## config.mk

```make
export PLATFORM = asap7
export DESIGN_NAME = pac_rr_sink_flat
export DESIGN_NICKNAME = d
export VERILOG_FILES = /design/src/rtl/pac_rr_sink_if.sv /design/src/rtl/pac_rr_sink.sv /design/src/flat_wrapper.sv
export SDC_FILE = /design/constraint.sdc
export NUM_CORES = 1
export LEC_CHECK = 0
export BUFFER_PORTS_ARGS = -buffer_cell BUFx2_ASAP7_75t_R
export CELL_PAD_IN_SITES_DETAIL_PLACEMENT = 1
export CELL_PAD_IN_SITES_GLOBAL_PLACEMENT = 1
export CORE_ASPECT_RATIO = 1.75
export CORE_MARGIN = 1
export CORE_UTILIZATION = 50
export CORNER = TC
export CTS_BUF_LIST = BUFx8_ASAP7_75t_R
export DETAILED_ROUTE_END_ITERATION = 8
export PLACE_DENSITY_LB_ADDON = 0.25
export SYNTH_ARGS = -nofsm -noshare
export SYNTH_HDL_FRONTEND = slang
export SYNTH_SLANG_ARGS = --single-unit
```

## constraint.sdc

```tcl
# times in ps, capacitances in fF
create_clock -name clk_i -period 820 [get_ports clk_i]
set_input_delay 82 -clock clk_i [delete_from_list [all_inputs] [get_ports clk_i]]
set_output_delay 82 -clock clk_i [all_outputs]
set_load 1 [all_outputs]
```

## src/rtl/pac_rr_sink_if.sv

```systemverilog
// Handshake bundle between the weighted round-robin arbiter core and its sink.
//   src_valid_i  : arbiter has a granted beat pending
//   grant_i      : one-hot grant vector
//   grant_idx_i  : encoded grant index
//   sink_ready_o : registered ready returned by the sink
// Signal names keep the sink's point of view so they match the sink's port list.
// The arbiter side uses the master modport, the sink the slave modport.
interface pac_rr_sink_if #(
    parameter int unsigned N         = 4,
    parameter int unsigned IDX_WIDTH = 2
);
    logic                 src_valid_i;
    logic [N-1:0]         grant_i;
    logic [IDX_WIDTH-1:0] grant_idx_i;
    logic                 sink_ready_o;

    // Arbiter side: presents beats, observes ready.
    modport master (
        output src_valid_i,
        output grant_i,
        output grant_idx_i,
        input  sink_ready_o
    );

    // Sink side: observes beats, drives ready.
    modport slave (
        input  src_valid_i,
        input  grant_i,
        input  grant_idx_i,
        output sink_ready_o
    );
endinterface

```

## src/rtl/pac_rr_sink.sv

```systemverilog
// Downstream responder for the weighted round-robin arbiter core.
// Drives a registered ready with a programmable backpressure profile, counts
// accepted beats per requester (saturating), keeps a short FIFO history of
// granted indices and flags source-side protocol violations.
//   clk_i, rst_ni   : clock, asynchronous active-low reset
//   bus             : valid / grant / grant index in, registered ready out
//   cfg_mode_i      : 0 always-ready, 1 never-ready, 2 pattern, 3 LFSR
//   cfg_pattern_i   : ready duty pattern used in mode 2
//   cfg_clear_i     : pulse clearing counters, errors, FIFO, pointer and LFSR
//   hist_pop_i      : pop the history FIFO head
//   hist_data_o     : history head (0 when empty), hist_empty_o, hist_ovf_o
//   cnt_o           : packed per-requester counters, requester 0 in LSBs
//   err_o           : sticky, bit0 stability violation, bit1 grant encoding
module pac_rr_sink #(
    parameter int unsigned N          = 4,
    parameter int unsigned IDX_WIDTH  = 2,
    parameter int unsigned CNT_W      = 8,
    parameter int unsigned HIST_DEPTH = 4
) (
    input  logic                 clk_i,
    input  logic                 rst_ni,
    pac_rr_sink_if.slave         bus,
    input  logic [1:0]           cfg_mode_i,
    input  logic [7:0]           cfg_pattern_i,
    input  logic                 cfg_clear_i,
    input  logic                 hist_pop_i,
    output logic [IDX_WIDTH-1:0] hist_data_o,
    output logic                 hist_empty_o,
    output logic                 hist_ovf_o,
    output logic [N*CNT_W-1:0]   cnt_o,
    output logic [1:0]           err_o
);

    localparam int unsigned PTR_W  = $clog2(HIST_DEPTH);
    localparam int unsigned FILL_W = PTR_W + 1;
    localparam int unsigned PAT_W  = 3;
    localparam int unsigned LFSR_W = 8;
    localparam logic [LFSR_W-1:0] LFSR_SEED = 8'hA5;

    typedef enum logic [1:0] {
        MODE_ALWAYS  = 2'd0,
        MODE_NEVER   = 2'd1,
        MODE_PATTERN = 2'd2,
        MODE_LFSR    = 2'd3
    } mode_e;

    // ------------------------------------------------------------------
    // Backpressure generator
    // ------------------------------------------------------------------
    mode_e             mode;
    logic              ready_q;
    logic              ready_d;
    logic [PAT_W-1:0]  ptr_q;
    logic [LFSR_W-1:0] lfsr_q;
    logic              lfsr_fb;

    assign mode    = mode_e'(cfg_mode_i);
    // Fibonacci taps 8,6,5,4 map to bits 7,5,4,3.
    assign lfsr_fb = lfsr_q[7] ^ lfsr_q[5] ^ lfsr_q[4] ^ lfsr_q[3];

    // Next ready depends only on the mode and the free-running generators.
    always_comb begin
        ready_d = 1'b0;
        unique case (mode)
            MODE_ALWAYS:  ready_d = 1'b1;
            MODE_NEVER:   ready_d = 1'b0;
            MODE_PATTERN: ready_d = cfg_pattern_i[ptr_q];
            MODE_LFSR:    ready_d = lfsr_q[0];
            default:      ready_d = 1'b0;
        endcase
    end

    // Ready register; pointer and LFSR advance every cycle in every mode.
    // A clear restarts the generators but leaves this cycle's ready update alone.
    always_ff @(posedge clk_i or negedge rst_ni) begin
        if (!rst_ni) begin
            ready_q <= 1'b0;
            ptr_q   <= '0;
            lfsr_q  <= LFSR_SEED;
        end else begin
            ready_q <= ready_d;
            if (cfg_clear_i) begin
                ptr_q  <= '0;
                lfsr_q <= LFSR_SEED;
            end else begin
                ptr_q  <= ptr_q + PAT_W'(1);
                lfsr_q <= {lfsr_q[LFSR_W-2:0], lfsr_fb};
            end
        end
    end

    assign bus.sink_ready_o = ready_q;

    // A clear in the same cycle discards the beat.
    logic accept;
    assign accept = bus.src_valid_i & ready_q & ~cfg_clear_i;

    // ------------------------------------------------------------------
    // Per-requester saturating beat counters
    // ------------------------------------------------------------------
    logic [CNT_W-1:0] cnt_q [N];

    always_ff @(posedge clk_i or negedge rst_ni) begin
        if (!rst_ni) begin
            for (int unsigned i = 0; i < N; i++) begin
                cnt_q[i] <= '0;
            end
        end else begin
            for (int unsigned i = 0; i < N; i++) begin
                if (cfg_clear_i) begin
                    cnt_q[i] <= '0;
                end else if (accept && (bus.grant_idx_i == IDX_WIDTH'(i)) &&
                             (cnt_q[i] != {CNT_W{1'b1}})) begin
                    cnt_q[i] <= cnt_q[i] + CNT_W'(1);
                end
            end
        end
    end

    // Pack counters, requester 0 in the LSBs.
    always_comb begin
        cnt_o = '0;
        for (int unsigned i = 0; i < N; i++) begin
            cnt_o[i*CNT_W +: CNT_W] = cnt_q[i];
        end
    end

    // ------------------------------------------------------------------
    // Grant history FIFO
    // ------------------------------------------------------------------
    logic [IDX_WIDTH-1:0] mem_q [HIST_DEPTH];
    logic [PTR_W-1:0]     wr_ptr_q;
    logic [PTR_W-1:0]     rd_ptr_q;
    logic [FILL_W-1:0]    fill_q;
    logic [FILL_W-1:0]    fill_d;
    logic                 fifo_full;
    logic                 fifo_empty;
    logic                 pop_en;
    logic                 push_en;
    logic                 ovf_set;
    logic                 ovf_q;

    assign fifo_full  = (fill_q == FILL_W'(HIST_DEPTH));
    assign fifo_empty = (fill_q == '0);
    // Pop on empty is ignored; a pop on a full FIFO makes room for a same-cycle push.
    assign pop_en     = hist_pop_i & ~fifo_empty & ~cfg_clear_i;
    assign push_en    = accept & (~fifo_full | pop_en);
    assign ovf_set    = accept & fifo_full & ~pop_en;

    always_comb begin
        fill_d = fill_q;
        unique case ({push_en, pop_en})
            2'b10:   fill_d = fill_q + FILL_W'(1);
            2'b01:   fill_d = fill_q - FILL_W'(1);
            default: fill_d = fill_q;
        endcase
        if (cfg_clear_i) begin
            fill_d = '0;
        end
    end

    always_ff @(posedge clk_i or negedge rst_ni) begin
        if (!rst_ni) begin
            wr_ptr_q <= '0;
            rd_ptr_q <= '0;
            fill_q   <= '0;
            ovf_q    <= 1'b0;
        end else begin
            fill_q <= fill_d;
            if (cfg_clear_i) begin
                wr_ptr_q <= '0;
                rd_ptr_q <= '0;
                ovf_q    <= 1'b0;
            end else begin
                if (push_en) begin
                    wr_ptr_q <= wr_ptr_q + PTR_W'(1);
                end
                if (pop_en) begin
                    rd_ptr_q <= rd_ptr_q + PTR_W'(1);
                end
                if (ovf_set) begin
                    ovf_q <= 1'b1;
                end
            end
        end
    end

    // Storage write port.
    always_ff @(posedge clk_i or negedge rst_ni) begin
        if (!rst_ni) begin
            for (int unsigned i = 0; i < HIST_DEPTH; i++) begin
                mem_q[i] <= '0;
            end
        end else if (push_en) begin
            mem_q[wr_ptr_q] <= bus.grant_idx_i;
        end
    end

    assign hist_data_o  = fifo_empty ? '0 : mem_q[rd_ptr_q];
    assign hist_empty_o = fifo_empty;
    assign hist_ovf_o   = ovf_q;

    // ------------------------------------------------------------------
    // Protocol checks
    // ------------------------------------------------------------------
    logic                 pend_q;
    logic [IDX_WIDTH-1:0] pend_idx_q;
    logic [N-1:0]         grant_exp;
    logic                 stab_viol;
    logic                 enc_viol;
    logic [1:0]           err_q;

    // A stalled beat must stay valid with the same index in the following cycle.
    assign stab_viol = pend_q & (~bus.src_valid_i | (bus.grant_idx_i != pend_idx_q));
    // Grant vector must be exactly the one-hot decode of the index.
    assign grant_exp = N'(1) << bus.grant_idx_i;
    assign enc_viol  = bus.src_valid_i & (bus.grant_i != grant_exp);

    always_ff @(posedge clk_i or negedge rst_ni) begin
        if (!rst_ni) begin
            pend_q     <= 1'b0;
            pend_idx_q <= '0;
            err_q      <= '0;
        end else if (cfg_clear_i) begin
            pend_q     <= 1'b0;
            pend_idx_q <= '0;
            err_q      <= '0;
        end else begin
            pend_q     <= bus.src_valid_i & ~ready_q;
            pend_idx_q <= bus.grant_idx_i;
            err_q      <= err_q | {enc_viol, stab_viol};
        end
    end

    assign err_o = err_q;

endmodule

```

## src/flat_wrapper.sv

```systemverilog
// flat-port wrapper written by rule: the top's interface ports become plain ports
module pac_rr_sink_flat 
#(
    parameter int unsigned N          = 4,
    parameter int unsigned IDX_WIDTH  = 2,
    parameter int unsigned CNT_W      = 8,
    parameter int unsigned HIST_DEPTH = 4
)
  (clk_i, rst_ni, cfg_mode_i, cfg_pattern_i, cfg_clear_i, hist_pop_i, hist_data_o, hist_empty_o, hist_ovf_o, cnt_o, err_o, bus_src_valid_i, bus_grant_i, bus_grant_idx_i, bus_sink_ready_o);
  pac_rr_sink_if #(.N(N), .IDX_WIDTH(IDX_WIDTH)) bus_i ();
  input  logic clk_i;
  input  logic rst_ni;
  input  logic [1:0] cfg_mode_i;
  input  logic [7:0] cfg_pattern_i;
  input  logic cfg_clear_i;
  input  logic hist_pop_i;
  output logic [IDX_WIDTH-1:0] hist_data_o;
  output logic hist_empty_o;
  output logic hist_ovf_o;
  output logic [N*CNT_W-1:0] cnt_o;
  output logic [1:0] err_o;
  input wire logic [$bits(bus_i.src_valid_i)-1:0] bus_src_valid_i;
  input wire logic [$bits(bus_i.grant_i)-1:0] bus_grant_i;
  input wire logic [$bits(bus_i.grant_idx_i)-1:0] bus_grant_idx_i;
  output wire logic [$bits(bus_i.sink_ready_o)-1:0] bus_sink_ready_o;
  assign bus_i.src_valid_i = bus_src_valid_i;
  assign bus_i.grant_i = bus_grant_i;
  assign bus_i.grant_idx_i = bus_grant_idx_i;
  assign bus_sink_ready_o = bus_i.sink_ready_o;
  pac_rr_sink #(.N(N), .IDX_WIDTH(IDX_WIDTH), .CNT_W(CNT_W), .HIST_DEPTH(HIST_DEPTH)) u_core (.clk_i(clk_i), .rst_ni(rst_ni), .bus(bus_i), .cfg_mode_i(cfg_mode_i), .cfg_pattern_i(cfg_pattern_i), .cfg_clear_i(cfg_clear_i), .hist_pop_i(hist_pop_i), .hist_data_o(hist_data_o), .hist_empty_o(hist_empty_o), .hist_ovf_o(hist_ovf_o), .cnt_o(cnt_o), .err_o(err_o));
endmodule
```

# After elaboration in Yosys (flattened, before gate mapping)
# Cells that the tools add are included.
[word_totals]
register_bits = 65
in_bits = 21
output_inout_bits = 39
word_cells = 122
[op_classes]
n_addsub = 9
n_lt_le_gt_ge = 4
n_eq_ne = 15
shift = 1
n_mux = 31
n_bitwise = 24
reduce_logical = 20
[op_table]
columns = ["op", "n"]
rows = [
  ["$mux W8", 9],
  ["$add A8 B1 Y8 const B", 4],
  ["$ne A8 B8 Y1 const B", 4],
  ["$mux W2", 10],
  ["$reduce_bool A2 Y1", 7],
  ["$and A1 B1 Y1", 10],
  ["$eq A2 B2 Y1 const B", 5],
  ["$logic_and A1 B1 Y1", 9],
  ["$bwmux W8", 1],
  ["$add A3 B1 Y3 const B", 2],
  ["$eq A2 B1 Y1 const B", 3],
  ["$ge A3 B3 Y1 const B", 2],
  ["$mux W3", 2],
  ["$not A1 Y1", 6],
  ["$not A2 Y3", 2],
  ["$pmux W3 S2", 1],
  ["$add A2 B1 Y2 const B", 2],
  ["$bmux W2 S2", 1],
  ["$demux W2 S2", 1],
  ["$logic_not A2 Y1", 2],
  ["$lt A3 B4 Y1 const B", 1],
  ["$mux W1", 4],
  ["$ne A4 B4 Y1", 1],
  ["$pmux W1 S4", 1],
  ["other kinds (11)", 14],
]

# Depth between registers and ports, before layout
# Gate-level depths: netlist (run 1).
[depth]
ltp_word = 9
mapped_depth = 7
depth_no_buf = 5

# Least setup slack after synthesis (run 1)
# OpenSTA, ideal clock, no wires.
[synth_timing]
kind = "input port to flip-flop"
start = "in cfg_clear_i"
end = "reg u_core.cnt_q, in the netlist u_core.cnt_o[27]"
setup_time_ps = 28.0
t_arrival_ps = 263.3
required_time_ps = 792.0
setup_slack_ps = 528.7
cell_stages = 6
path_buffers = 2
path_cell_list = "BUFx2 -> OR5x1 -> BUFx3 -> OR4x1 -> OA21x2 -> AOI211x1"
[synth_via]
elab_chain_cells = 5
word_cells_on_any_way = 6
classes_between = "mux: 1; bitwise: 2; reduce/logical: 3"
[synth_rtl]
columns = ["element", "line_no", "text"]
rows = [
  ["from (decl)", "flat_wrapper.sv:15", "input logic cfg_clear_i;"],
  ["$not A1 Y1", "pac_rr_sink.sv:96", "assign accept = bus.src_valid_i & ready_q & ~cfg_clear_i;"],
  ["$and A1 B1 Y1", "pac_rr_sink.sv:96", ""],
  ["$logic_and A1 B1 Y1 (2 in a row)", "pac_rr_sink.sv:112", "end else if (accept && (bus.grant_idx_i == IDX_WIDTH'(i)) &&"],
  ["$reduce_bool A2 Y1 (no source line)", "--", ""],
  ["to (signal, indexed assignment)", "pac_rr_sink.sv:114", "cnt_q[i] <= cnt_q[i] + CNT_W'(1);"],
  ["to (decl)", "pac_rr_sink.sv:101", "logic [CNT_W-1:0] cnt_q [N];"],
]
# Several ways; a longest one is shown, not always the timed one.
# A chain may end at the register's enable or synchronous reset.

# Worst setup path after layout (run 1)
[layout_timing]
start = "in cfg_clear_i"
end = "reg u_core.fill_q[0]"
[layout_via]
elab_chain_cells = 7
word_cells_on_any_way = 10
classes_between = "eq/ne: 2; mux: 2; bitwise: 5; reduce/logical: 1"
[layout_rtl]
columns = ["element", "line_no", "text"]
rows = [
  ["$not A1 Y1", "pac_rr_sink.sv:96, pac_rr_sink.sv:146", ""],
  ["$and A1 B1 Y1", "pac_rr_sink.sv:146", "assign pop_en = hist_pop_i & ~fifo_empty & ~cfg_clear_i;"],
  ["$or A1 B1 Y1", "pac_rr_sink.sv:147", "assign push_en = accept & (~fifo_full | pop_en);"],
  ["$and A1 B1 Y1", "pac_rr_sink.sv:147", ""],
  ["$eq A2 B1 Y1 / $eq A2 B2 Y1 (equally long branches)", "pac_rr_sink.sv:152", "unique case ({push_en, pop_en})"],
  ["$pmux W3 S2", "pac_rr_sink.sv:152", ""],
  ["$mux W3", "pac_rr_sink.sv:157", "if (cfg_clear_i) begin"],
  ["to (signal assigned)", "pac_rr_sink.sv:169", "fill_q <= fill_d;"],
  ["to (decl)", "pac_rr_sink.sv:134", "logic [FILL_W-1:0] fill_q;"],
]
# Several ways; a longest one is shown, not always the timed one.

==> qor.yml, run 1 <==
grt:
  number_of_global_route_vias_before_repair: 3799
  maximum_number_of_pins_on_one_net_before_global_route_repair: 47
  gr-usage-all-layers: 0.09004
  grt-ovfl-total: 0
  global_route_wire_length_before_repair_um: 1774
status:
  status: "complete, no violations"
cts:
  cell_at_the_root_of_the_clock_tree: "BUFx8_ASAP7_75t_R"
  cts_inserted_buffers: 9
  post_cts.resized_instances: 0
  clock_path_buffers: 2
  ctsHoldBuffers: 0
  clk-insertion-delay-late_ps: 53
  post_cts.repair.setup_buffers: 0
  tritoncts: "built"
  clkTransAtPathRegs_ps: 15
  cts.sinks: 65
  ctsHtreeMaxLevel: 3
floorplanning:
  die-height_um: 15.50
  core_area_um2: 101.4
  initial_utilization: 0.5131
  floorplan.die_area_um2: 150.5
  std_cell_rows: 49
  dieWidth_um: 9.712
  top_level_ports: 60
final_layout:
  fin_nets: 513
  antenna_diode_count: 0
  area.growth.synth_to_final_pct: 20.90
  post_route_cells_drive_above_1_share: 0.2621
logic_synthesis:
  post_synth_main_area_contributors: "DFFASRHQNx1_ASAP7_75t_R, NAND2x1_ASAP7_75t_R, INVx1_ASAP7_75t_R"
  synth_top_cell_by_area: "DFFASRHQNx1_ASAP7_75t_R"
  synth_area_um2: 52.05
  synth_top_area_frac: 0.4734
  gate_count_of_the_mapped_netlist: 374
  count_of_yosys_warnings_during_synthesis: 1
  average_cell_area_after_synthesis_um2: 0.1392
  yosysUniqueCellTypes: 29
  synth.yosys.seq_area_share: 0.4734
  ys_ff_latch: 65
sta:
  period_minus_slack_ps: 345.8
  worst_slew_margin_rel: 0.4772
  layout_worst_path_cycle_share: 0.4217
  whs_ps: 37.55
  setup-tns-final_ps: 0
  skew_ps: 2.914
  slew_violations: 0
  grt_setup_unrepaired: "no"
  timing_hold_violations_final: 0
  max_freq_mhz: 2892
  setup_viol: 0
  slew_of_the_pin_with_the_lowest_slew_margin_ps: 167.3
flow_run:
  drv_cap: 0
place:
  place_congestion: 0.5579
  input_output_buffers: 59
  dp.final_hpwl_um: 793.9
critical_path:
  path_class: "in -> reg"
  timing.critical_path.from_type: "input port"
  worst-endpoint-arrival_ps: 381
  critical_path.cell_chain: "BUFx2 > INVx1 > BUFx3 > AND3x1 > OR5x1 > AND4x1 > INVx1"
  slowest_delay_ps: 62
  crit_slowest_cell: "BUFx2_ASAP7_75t_R"
  cp-end-kind: "flip-flop"
  critical-path-top-cell-by-count: "INVx1_ASAP7_75t_R"
  crit_path_max_fanout: 36
  critPathRequiredTime_ps: 855
pwr:
  vdd_ir_drop_max_mv: 0.8352
  power.static_leakage_nw: 43.64
  cellPowerDensity_nw_per_um2: 2923
  report.power.total_mw: 0.1840
route:
  avg_wl_per_cell_um: 1.785
  ant_nets: 0
  vias_per_cell: 6.273
  first_pass_iters: 4
  dr_total_vias: 3726
  route.detailed.drc: 0
  drtIter0Drc: 72
  finalWirelength_um: 1060
worst_hold_path:
  min_path_type: "in -> async"
critical path: cells and delay by family:
| family | cells | cell delay, ps |
|---|---|---|
| buf+inv | 4 | 177 |
| simple gates | 3 | 105 |
sequential cells by signal (all words and copies together), names as in the netlist, 2 cells and up:
register / cells
u_core.pend_idx_q: 2
u_core.rd_ptr_q: 2
u_core.mem_q: 8
u_core.wr_ptr_q: 2
u_core.err_o: 2
u_core.ptr_q: 3
u_core.fill_q: 3
u_core.lfsr_q: 8
u_core.cnt_o: 32
kinds of logic (layout without fill, tap and decap cells):
logic type | count (synthesis) | count (layout) | share of synthesized area
AND/OR/NAND/NOR | 155 | 155 | 0.2787
buffers and inverters | 81 | 139 | 0.08039
flip-flops | 65 | 65 | 0.4734
AO/OA/AOI/OAI | 58 | 58 | 0.1227
XOR/XNOR | 14 | 14 | 0.04398
other | 1 | 65 | 0.0008403
power breakdown:
part	internal [mW]	total (mW)	switching [mW]
Sequential	0.0673	0.0728	0.00556
Clock	0.0465	0.0804	0.0339
Combinational	0.0147	0.0307	0.0159
cells in the final DEF (no fill, tap or decap), types with 12 or more instances in the layout:
cell and count:
OR4x1_ASAP7_75t_R 23, BUFx2_ASAP7_75t_R 59, TIEHIx1_ASAP7_75t_R 65, AND2x2_ASAP7_75t_R 14, OR3x1_ASAP7_75t_R 20, AO21x1_ASAP7_75t_R 12
NOR2x1_ASAP7_75t_R 17, OA21x2_ASAP7_75t_R 15, INVx1_ASAP7_75t_R 63, NAND2x1_ASAP7_75t_R 33, AND3x1_ASAP7_75t_R 26, DFFASRHQNx1_ASAP7_75t_R 65
layer usage:
layer	track usage	wire length, um	up-vias	share of wire
M4	0.02805	72	42	0.068
M5	0.02769	30	0	0.028
M2	0.1692	346	2077	0.33
M7	0	0	-	0
M6	0	0	0	0
M3	0.2088	611	185	0.58
M1	-	-	1422	-
cell type report:
class	count	area (um2)
clock inverters	4	0.2333
flip-flops and latches	65	24.64
repair buffers	61	4.476
inverters	63	2.770
fillers	797	38.52
clock buffers	11	1.925
multi-input cells	227	23.18
well taps	98	2.858
tie cells	65	2.843
metrics by stage:
stage | setup WS [ps] | area [um2] | utilization | instances
final | 474.2 | 62.93 | 0.6203 | 594
after global routing | 463.9 | 62.93 | 0.6203 | 594
after CTS | 477.6 | 62.93 | 0.6203 | 594
after detailed placement | 421.8 | 60.77 | 0.5990 | 579
after global placement | 428.5 | 60.77 | 0.5990 | 579
after floorplan | 528.7 | 54.85 | - | 438
final timing paths:
path | start | to | slack (ps) | cells after the start
setup / recovery | cfg_clear_i | u_core.fill_q[0] | 474 | 7
hold / removal | rst_ni | u_core.cnt_o[1] | 38 | 1
setup reg to reg | u_core.cnt_o[12] | u_core.cnt_o[9] | 532 | 5
hold reg to reg | u_core.lfsr_q[1] | u_core.lfsr_q[2] | 47 | 1
max in group asynchronous | rst_ni | u_core.lfsr_q[0] | 624 | 2
min in group clk_i | cfg_mode_i[0] | u_core.bus.sink_ready_o | 40 | 2
Yosys cell counts:
cell / instances
AO32x1_ASAP7_75t_R: 1
INVx2_ASAP7_75t_R: 1
BUFx3_ASAP7_75t_R: 7
INVx1_ASAP7_75t_R: 62
AO22x1_ASAP7_75t_R: 1
OAI22x1_ASAP7_75t_R: 2
XNOR2x1_ASAP7_75t_R: 3
AOI211x1_ASAP7_75t_R: 2
XNOR2x2_ASAP7_75t_R: 6
AND4x1_ASAP7_75t_R: 5
AO21x1_ASAP7_75t_R: 12
AND2x2_ASAP7_75t_R: 14
NAND2x1_ASAP7_75t_R: 33
OR5x1_ASAP7_75t_R: 11
BUFx2_ASAP7_75t_R: 11
OA21x2_ASAP7_75t_R: 15
NOR3x1_ASAP7_75t_R: 2
DFFASRHQNx1_ASAP7_75t_R: 65
TIEHIx1_ASAP7_75t_R: 1
OR3x1_ASAP7_75t_R: 20
NAND3x1_ASAP7_75t_R: 1
OAI21x1_ASAP7_75t_R: 9
NOR2x1_ASAP7_75t_R: 17
AOI21x1_ASAP7_75t_R: 5
OR2x2_ASAP7_75t_R: 3
XOR2x2_ASAP7_75t_R: 5
AND3x1_ASAP7_75t_R: 26
OA211x2_ASAP7_75t_R: 11
OR4x1_ASAP7_75t_R: 23
(Power assumes the default switching activity.)
==> run 2: changes to the inputs <==
Settings changed: CORE_UTILIZATION 50 to 47.
Clock period 820 ps to 320 ps, I/O delays scaled along.
==> run 2 against run 1 <==
Compared with the run above: critical endpoint is now u_core.cnt_o[9]; sequential power grew to 2.5 times the previous value; largest power group unchanged; routed wire length grew 1.0%; critical path type is now reg -> reg; setup slack lost 440 ps.
==> qor.yml, run 2 (synthesized netlist as in run 1, its figures left out) <==
pwr:
  internal-power_mw: 0.3436  # was 0.1285 mW
  p_switching_mw: 0.1478  # was 0.05541 mW
  power.combinational.fraction: 0.170  # was 0.167
  cellPowerDensity_nw_per_um2: 7669  # was 2923 nW/um2
  power.clock.fraction: 0.454  # was 0.437
  power.share.switching: 0.3007  # was 0.3012
  seq_power_share: 0.376  # was 0.396
  power.static_leakage_nw: 45.20  # was 43.64 nW
  vdd_ir_drop_max_mv: 2.242  # was 0.8352 mV
cts:
  clk-insertion-delay-late_ps: 53  # about the same
  post_cts.resized_instances: 0  # unchanged
  cts_inserted_buffers: 9  # unchanged
  clock_path_buffers: 2  # unchanged
  post_cts.repair.setup_buffers: 0  # unchanged
  tritoncts: "built"  # unchanged
  cts.sinks: 65  # unchanged
  ctsHtreeMaxLevel: 3  # unchanged
  cell_at_the_root_of_the_clock_tree: "BUFx8_ASAP7_75t_R"  # unchanged
  ctsHoldBuffers: 1  # was 0
  clkTransAtPathRegs_ps: 15  # about the same
place:
  dp.final_hpwl_um: 816  # was 793.9 um
  dp_worst_setup_slack_ps: 40.02  # was 421.8 ps
  place_congestion: 0.5343  # was 0.5579
  input_output_buffers: 59  # unchanged
grt:
  number_of_global_route_vias_before_repair: 3768  # was 3799
  grt-ovfl-total: 0  # unchanged
  global_route_wire_length_before_repair_um: 1759  # was 1774 um
  gr-usage-all-layers: 0.08706  # was 0.09004
  maximum_number_of_pins_on_one_net_before_global_route_repair: 38  # was 47
floorplanning:
  top_level_ports: 60  # unchanged
  dieWidth_um: 9.955  # was 9.712 um
  floorplan.die_area_um2: 158.5  # was 150.5 um2
  std_cell_rows: 51  # was 49
  initial_utilization: 0.4795  # was 0.5131
  die-height_um: 15.92  # was 15.50 um
  core_area_um2: 108.6  # was 101.4 um2
sta:
  timing_hold_violations_final: 0  # unchanged
  slew_of_the_pin_with_the_lowest_slew_margin_ps: 139.3  # was 167.3 ps
  skew_ps: 3.092  # was 2.914 ps
  setup_viol: 0  # unchanged
  setup-tns-final_ps: 0  # unchanged
  layout_setup_ws_ps: 34.88  # was 474.2 ps
  worst_slew_margin_rel: 0.5647  # was 0.4772
  grt_setup_unrepaired: "no"  # unchanged
  layout_worst_path_cycle_share: 0.8910
  max_freq_mhz: 3507
  slew_violations: 0  # unchanged
  period_minus_slack_ps: 285.1
worst_hold_path:
  min_path_type: "in -> reg"  # was in -> async
critical_path:
  r2r_slack_ps: 35  # was 532 ps
  worst-endpoint-arrival_ps: 322  # was 381 ps
  r2r_end: "u_core.cnt_o[9]"  # unchanged
  regToRegStartpoint: "u_core.cnt_o[12]"  # unchanged
  cp-startpoint: "u_core.cnt_o[12]"  # was cfg_clear_i
  path_class: "reg -> reg"  # was in -> reg
  crit_path_max_fanout: 5  # was 36
  cp-end-kind: "flip-flop"  # unchanged
  timing.critical_path.from_type: "flip-flop"  # was input port
  worst_r2r_path_depth: 5  # unchanged
  critical_path.endpoint: "u_core.cnt_o[9]"  # was u_core.fill_q[0]
  critPathRequiredTime_ps: 357  # was 855 ps
route:
  finalWirelength_um: 1071  # was 1060 um
  avg_wl_per_cell_um: 1.764  # was 1.785 um
  route.detailed.drc: 0  # unchanged
  drtIter0Drc: 72  # unchanged
  vias_per_cell: 6.155  # was 6.273
  dr_total_vias: 3736  # was 3726
  first_pass_iters: 3  # was 4
  ant_nets: 0  # unchanged
final_layout:
  largest_register_ffs: 32  # unchanged
  top_library_cells_by_usage_in_the_layout_fill_and_taps_aside: "DFFASRHQNx1_ASAP7_75t_R, TIEHIx1_ASAP7_75t_R, INVx1_ASAP7_75t_R"  # unchanged
  post_route_cells_drive_above_1_share: 0.2772  # was 0.2621
  antenna_diode_count: 0  # unchanged
  area.growth.synth_to_final_pct: 23.11  # was 20.90%
  fin_nets: 521  # was 513
status:
  status: "complete, no violations"  # unchanged
flow_run:
  drv_cap: 0  # unchanged
[run 2: cell count changes in the layout (fill, tap and decap cells not counted), sizes merged]
cell | before | now
BUF | 72 | 81
[run 2: stage by stage]
stage	hold WS, ps	instance area, um2	total power, mW	utilization	instances
after detailed placement	46.85	61.53	0.2713	0.5667	589
final	4.412	64.08	0.4914	0.5903	607
after floorplan	5.332	54.85	0.2500	-	438
after global placement	46.99	61.53	0.2697	0.5667	589
after CTS	1.096	64.01	0.4940	0.5896	606
after global routing	2.945	64.08	0.5081	0.5903	607
[run 2: how the worst min path moves through the flow]
stage,cells after the start,start,to
2_1_floorplan,0,rst_ni,u_core.lfsr_q[0]
5_1_grt,3,cfg_mode_i[1],u_core.bus.sink_ready_o
6_report,3,cfg_mode_i[1],u_core.bus.sink_ready_o
3_5_place_dp,2,cfg_mode_i[0],u_core.bus.sink_ready_o
4_1_cts,1,rst_ni,u_core.lfsr_q[3]
3_3_place_gp,2,cfg_mode_i[0],u_core.bus.sink_ready_o
[run 2: layout make-up]
type,instances,area (um2)
Fill cell,851,44.48
Clock inverter,4,0.3062
Multi-Input combinational cell,227,23.18
Clock buffer,12,2.100
Tap cell,102,2.974
Timing Repair Buffer,69,5.263
Tie cell,65,2.843
Sequential cell,65,24.64
Inverter,63,2.770
[run 2: critical path: stages (launching register included)]
cell and delay [ps]:
DFFASRHQNx1_ASAP7_75t_R 71, OR5x1_ASAP7_75t_R 61, OR4x1_ASAP7_75t_R 55, AND3x1_ASAP7_75t_R 31
XNOR2x2_ASAP7_75t_R 31, AND2x2_ASAP7_75t_R 19
[run 2: per-layer routing]
layer  vias up  wire [um]  global-route usage
M1        1439          -                   -
M2        2109        358              0.1607
M3         154        606              0.1994
M4          34         75             0.03652
M5           0         30             0.02368
M6           0          0                   0
M7           -          0                   0
[run 2: power groups by stage]
stage / Sequential (mW) / Combinational (mW) / Clock [mW]
after global placement: 0.188 / 0.0815 / 0
after global routing: 0.186 / 0.0883 / 0.234
after CTS: 0.185 / 0.0833 / 0.226
after detailed placement: 0.189 / 0.0826 / 0
after floorplan: 0.186 / 0.0643 / 0
final: 0.185 / 0.0835 / 0.223
==> run 3: changes to the inputs <==
Settings changed: ABC_AREA from default to 1, CAP_MARGIN from default to 20, CORE_UTILIZATION 47 to 48, RECOVER_POWER from default to 25.
==> run 3 against run 2 <==
Compared with the run above: final cell count grew 8.2%; sequential power is 9.7% higher; global-route usage barely moved; power grew 8.4%; maximum frequency down 4.6%; synthesized cell count increased by 11%; largest power group unchanged; highest routed layer unchanged.
==> qor.yml, run 3 <==
status:
  status: "complete, no violations"  # unchanged
final_layout:
  fin_nets: 567  # was 521
  largest_register_ffs: 32  # unchanged
  post_route_cells_drive_above_1_share: 0.2468  # was 0.2772
  postLayoutCoreUtil: 0.5931  # was 0.5903
  antenna_diode_count: 0  # unchanged
  top_library_cells_by_usage_in_the_layout_fill_and_taps_aside: "DFFASRHQNx1_ASAP7_75t_R, TIEHIx1_ASAP7_75t_R, BUFx2_ASAP7_75t_R"  # was DFFASRHQNx1_ASAP7_75t_R, TIEHIx1_ASAP7_75t_R, INVx1_ASAP7_75t_R
  area.growth.synth_to_final_pct: 21.30  # was 23.11%
logic_synthesis:
  synth_area_um2: 57.43  # was 52.05 um2
  synth_simple_gate_area_share: 0.2724  # was 0.2787
  synth_top_area_frac: 0.4290  # was 0.4734
  gate_count_of_the_mapped_netlist: 414  # was 374
  synth_top_cell_by_area: "DFFASRHQNx1_ASAP7_75t_R"  # unchanged
  synth.yosys.seq_area_share: 0.4290  # was 0.4734
  average_cell_area_after_synthesis_um2: 0.1387  # was 0.1392 um2
  netlist_top_cells_count: "DFFASRHQNx1_ASAP7_75t_R, INVx1_ASAP7_75t_R, NAND2x1_ASAP7_75t_R, NOR2x1_ASAP7_75t_R, AO21x1_ASAP7_75t_R"  # was DFFASRHQNx1_ASAP7_75t_R, INVx1_ASAP7_75t_R, NAND2x1_ASAP7_75t_R, AND3x1_ASAP7_75t_R, OR4x1_ASAP7_75t_R
  post_synth_main_area_contributors: "DFFASRHQNx1_ASAP7_75t_R, NAND2x1_ASAP7_75t_R, NOR2x1_ASAP7_75t_R"  # was DFFASRHQNx1_ASAP7_75t_R, NAND2x1_ASAP7_75t_R, INVx1_ASAP7_75t_R
  ys_ff_latch: 65  # unchanged
  fraction_of_the_mapped_netlist_area_in_compound_gates: 0.1716  # was 0.1227
  async_flop_share: 1.000  # unchanged
  post-synth-top-count-cell: "DFFASRHQNx1_ASAP7_75t_R"  # unchanged
  synth_flop_cell: "DFFASRHQNx1_ASAP7_75t_R"  # unchanged
  combinational_family_with_the_most_area_after_synthesis: "simple AND/OR/NAND/NOR gates"  # unchanged
  count_of_yosys_warnings_during_synthesis: 1  # unchanged
  yosys.area_share.adder: 0  # unchanged
  yosysUniqueCellTypes: 31  # was 29
  post_synth_xor_area_fraction: 0.06144  # was 0.04398
critical_path:
  critPathRequiredTime_ps: 356  # was 357 ps
  worst-endpoint-arrival_ps: 335  # was 322 ps
  path_class: "reg -> reg"  # unchanged
  cp-end-kind: "flip-flop"  # unchanged
  timing.critical_path.from_type: "flip-flop"  # unchanged
  crit_path_max_fanout: 5  # unchanged
cts:
  post_cts.repair.setup_buffers: 0  # unchanged
  post_cts.resized_instances: 0  # unchanged
  cell_at_the_root_of_the_clock_tree: "BUFx8_ASAP7_75t_R"  # unchanged
  cts_inserted_buffers: 9  # unchanged
  clock_path_buffers: 2  # unchanged
  cts.sinks: 65  # unchanged
  ctsHtreeMaxLevel: 3  # unchanged
  clkTransAtPathRegs_ps: 15  # about the same
  tritoncts: "built"  # unchanged
  clk-insertion-delay-late_ps: 53  # about the same
route:
  first_pass_iters: 4  # was 3
  detailroute.wirelength.m3_um: 663  # was 606 um
  avg_wl_per_cell_um: 1.744  # was 1.764 um
  dr_total_vias: 3930  # was 3736
  wl_m2_um: 379  # was 358 um
  finalWirelength_um: 1146  # was 1071 um
  route.detailed.drc: 0  # unchanged
  routed-wl-m4_um: 64  # was 75 um
  ant_nets: 0  # unchanged
  vias_per_cell: 5.982  # was 6.155
  route.top_layer_used: "M5"  # unchanged
  drtIter0Drc: 59  # was 72
grt:
  number_of_global_route_vias_before_repair: 4075  # was 3768
  global_route_wire_length_before_repair_um: 1906  # was 1759 um
  gr-usage-all-layers: 0.08705  # was 0.08706
  grt-ovfl-total: 0  # unchanged
  maximum_number_of_pins_on_one_net_before_global_route_repair: 45  # was 38
sta:
  setup-tns-final_ps: 0  # unchanged
  whs_ps: 3.886  # was 4.412 ps
  setup_viol: 0  # unchanged
  grt_setup_unrepaired: "no"  # unchanged
  period_minus_slack_ps: 298.7  # was 285.1 ps
  skew_ps: 2.844  # was 3.092 ps
  slew_of_the_pin_with_the_lowest_slew_margin_ps: 142.1  # was 139.3 ps
  layout_worst_path_cycle_share: 0.9336  # was 0.8910
  worst_slew_margin_rel: 0.5560  # was 0.5647
  max_freq_mhz: 3347  # was 3507 MHz
  slew_violations: 0  # unchanged
  timing_hold_violations_final: 0  # unchanged
floorplanning:
  dieWidth_um: 10.27  # was 9.955 um
  std_cell_rows: 53  # was 51
  initial_utilization: 0.4890  # was 0.4795
  core_area_um2: 117.5  # was 108.6 um2
  floorplan.die_area_um2: 169.1  # was 158.5 um2
  top_level_ports: 60  # unchanged
  die-height_um: 16.47  # was 15.92 um
pwr:
  cellPowerDensity_nw_per_um2: 7648  # was 7669 nW/um2
  power.static_leakage_nw: 48.49  # was 45.20 nW
  vdd_ir_drop_max_mv: 2.205  # was 2.242 mV
place:
  place_congestion: 0.5776  # was 0.5343
  dp.final_hpwl_um: 892  # was 816 um
  input_output_buffers: 59  # unchanged
worst_hold_path:
  min_path_type: "in -> reg"  # unchanged
flow_run:
  drv_cap: 0  # unchanged
[run 3: cell types whose count changed in the layout (fill, tap and decap cells not counted), sizes merged, moves of 15 or more]
cell,change
NOR2,+31
AO21,+26
NAND2,+23
OR3,-16
AND3,-15
[run 3: worst paths after layout]
path | startpoint | endpoint | slack, ps | cells past startpoint
min in group asynchronous | rst_ni | u_core.cnt_o[29] | 11 | 2
min reg2reg | u_core.lfsr_q[6] | u_core.lfsr_q[7] | 50 | 1
max reg2reg | u_core.fill_q[0] | u_core.fill_q[2] | 21 | 8
max in group asynchronous | rst_ni | u_core.cnt_o[2] | 180 | 3
max | u_core.fill_q[0] | u_core.fill_q[2] | 21 | 8
min | cfg_mode_i[0] | u_core.bus.sink_ready_o | 4 | 3
[run 3: timing repair]
item / CTS / global route
endpoints found under the setup margin: 0 / 0
hold buffers: 1 / 0
hold endpoints to repair: 3 / 0
[run 3: area by class of cell]
| type | count | area (um2) |
|---|---|---|
| clock buffer | 10 | 1.750 |
| clock inverter | 6 | 0.4082 |
| tap | 106 | 3.091 |
| tie | 65 | 2.843 |
| sequential | 65 | 24.64 |
| timing repair buffer | 69 | 5.190 |
| fill | 908 | 47.79 |
| multi-input combinational | 276 | 29.03 |
| inverter | 60 | 2.712 |
[run 3: layer usage]
metal,up-vias,global-route usage
M2,2204,0.1565
M1,1527,-
M6,0,0
M4,38,0.02601
M5,0,0.02731
M7,-,0
M3,161,0.2095
[run 3: logic make-up (layout without fill, tap and decap cells)]
family,count (synthesis),count (layout)
XOR/XNOR,22,22
AND/OR/NAND/NOR,160,160
buffers and inverters,72,145
other,1,65
AO/OA/AOI/OAI,94,94
flip-flops,65,65
[run 3: through the flow]
step	instance area (um2)	power, mW	cells	setup WS (ps)
5_1_grt	69.66	0.5513	657	11.66
3_3_place_gp	67.52	0.3291	640	29.47
6_report	69.66	0.5328	657	21.26
2_1_floorplan	60.23	0.3017	478	43.19
3_5_place_dp	67.52	0.3315	640	21.96
4_1_cts	69.75	0.5364	657	24.12
[run 3: where the power goes]
part / internal, mW / switching [mW]
logic: 0.0526 / 0.0717
registers: 0.186 / 0.0171
clock network: 0.112 / 0.0935
[run 3: worst max-delay path, cell delays in order, from the launching register on]
cell	delay, ps
DFFASRHQNx1_ASAP7_75t_R	75
NAND2x1_ASAP7_75t_R	36
INVx1_ASAP7_75t_R	34
AOI21x1_ASAP7_75t_R	31
AOI21x1_ASAP7_75t_R	25
NAND2x2_ASAP7_75t_R	30
NAND2x1_ASAP7_75t_R	16
AND2x2_ASAP7_75t_R	23
NOR2x1_ASAP7_75t_R	11
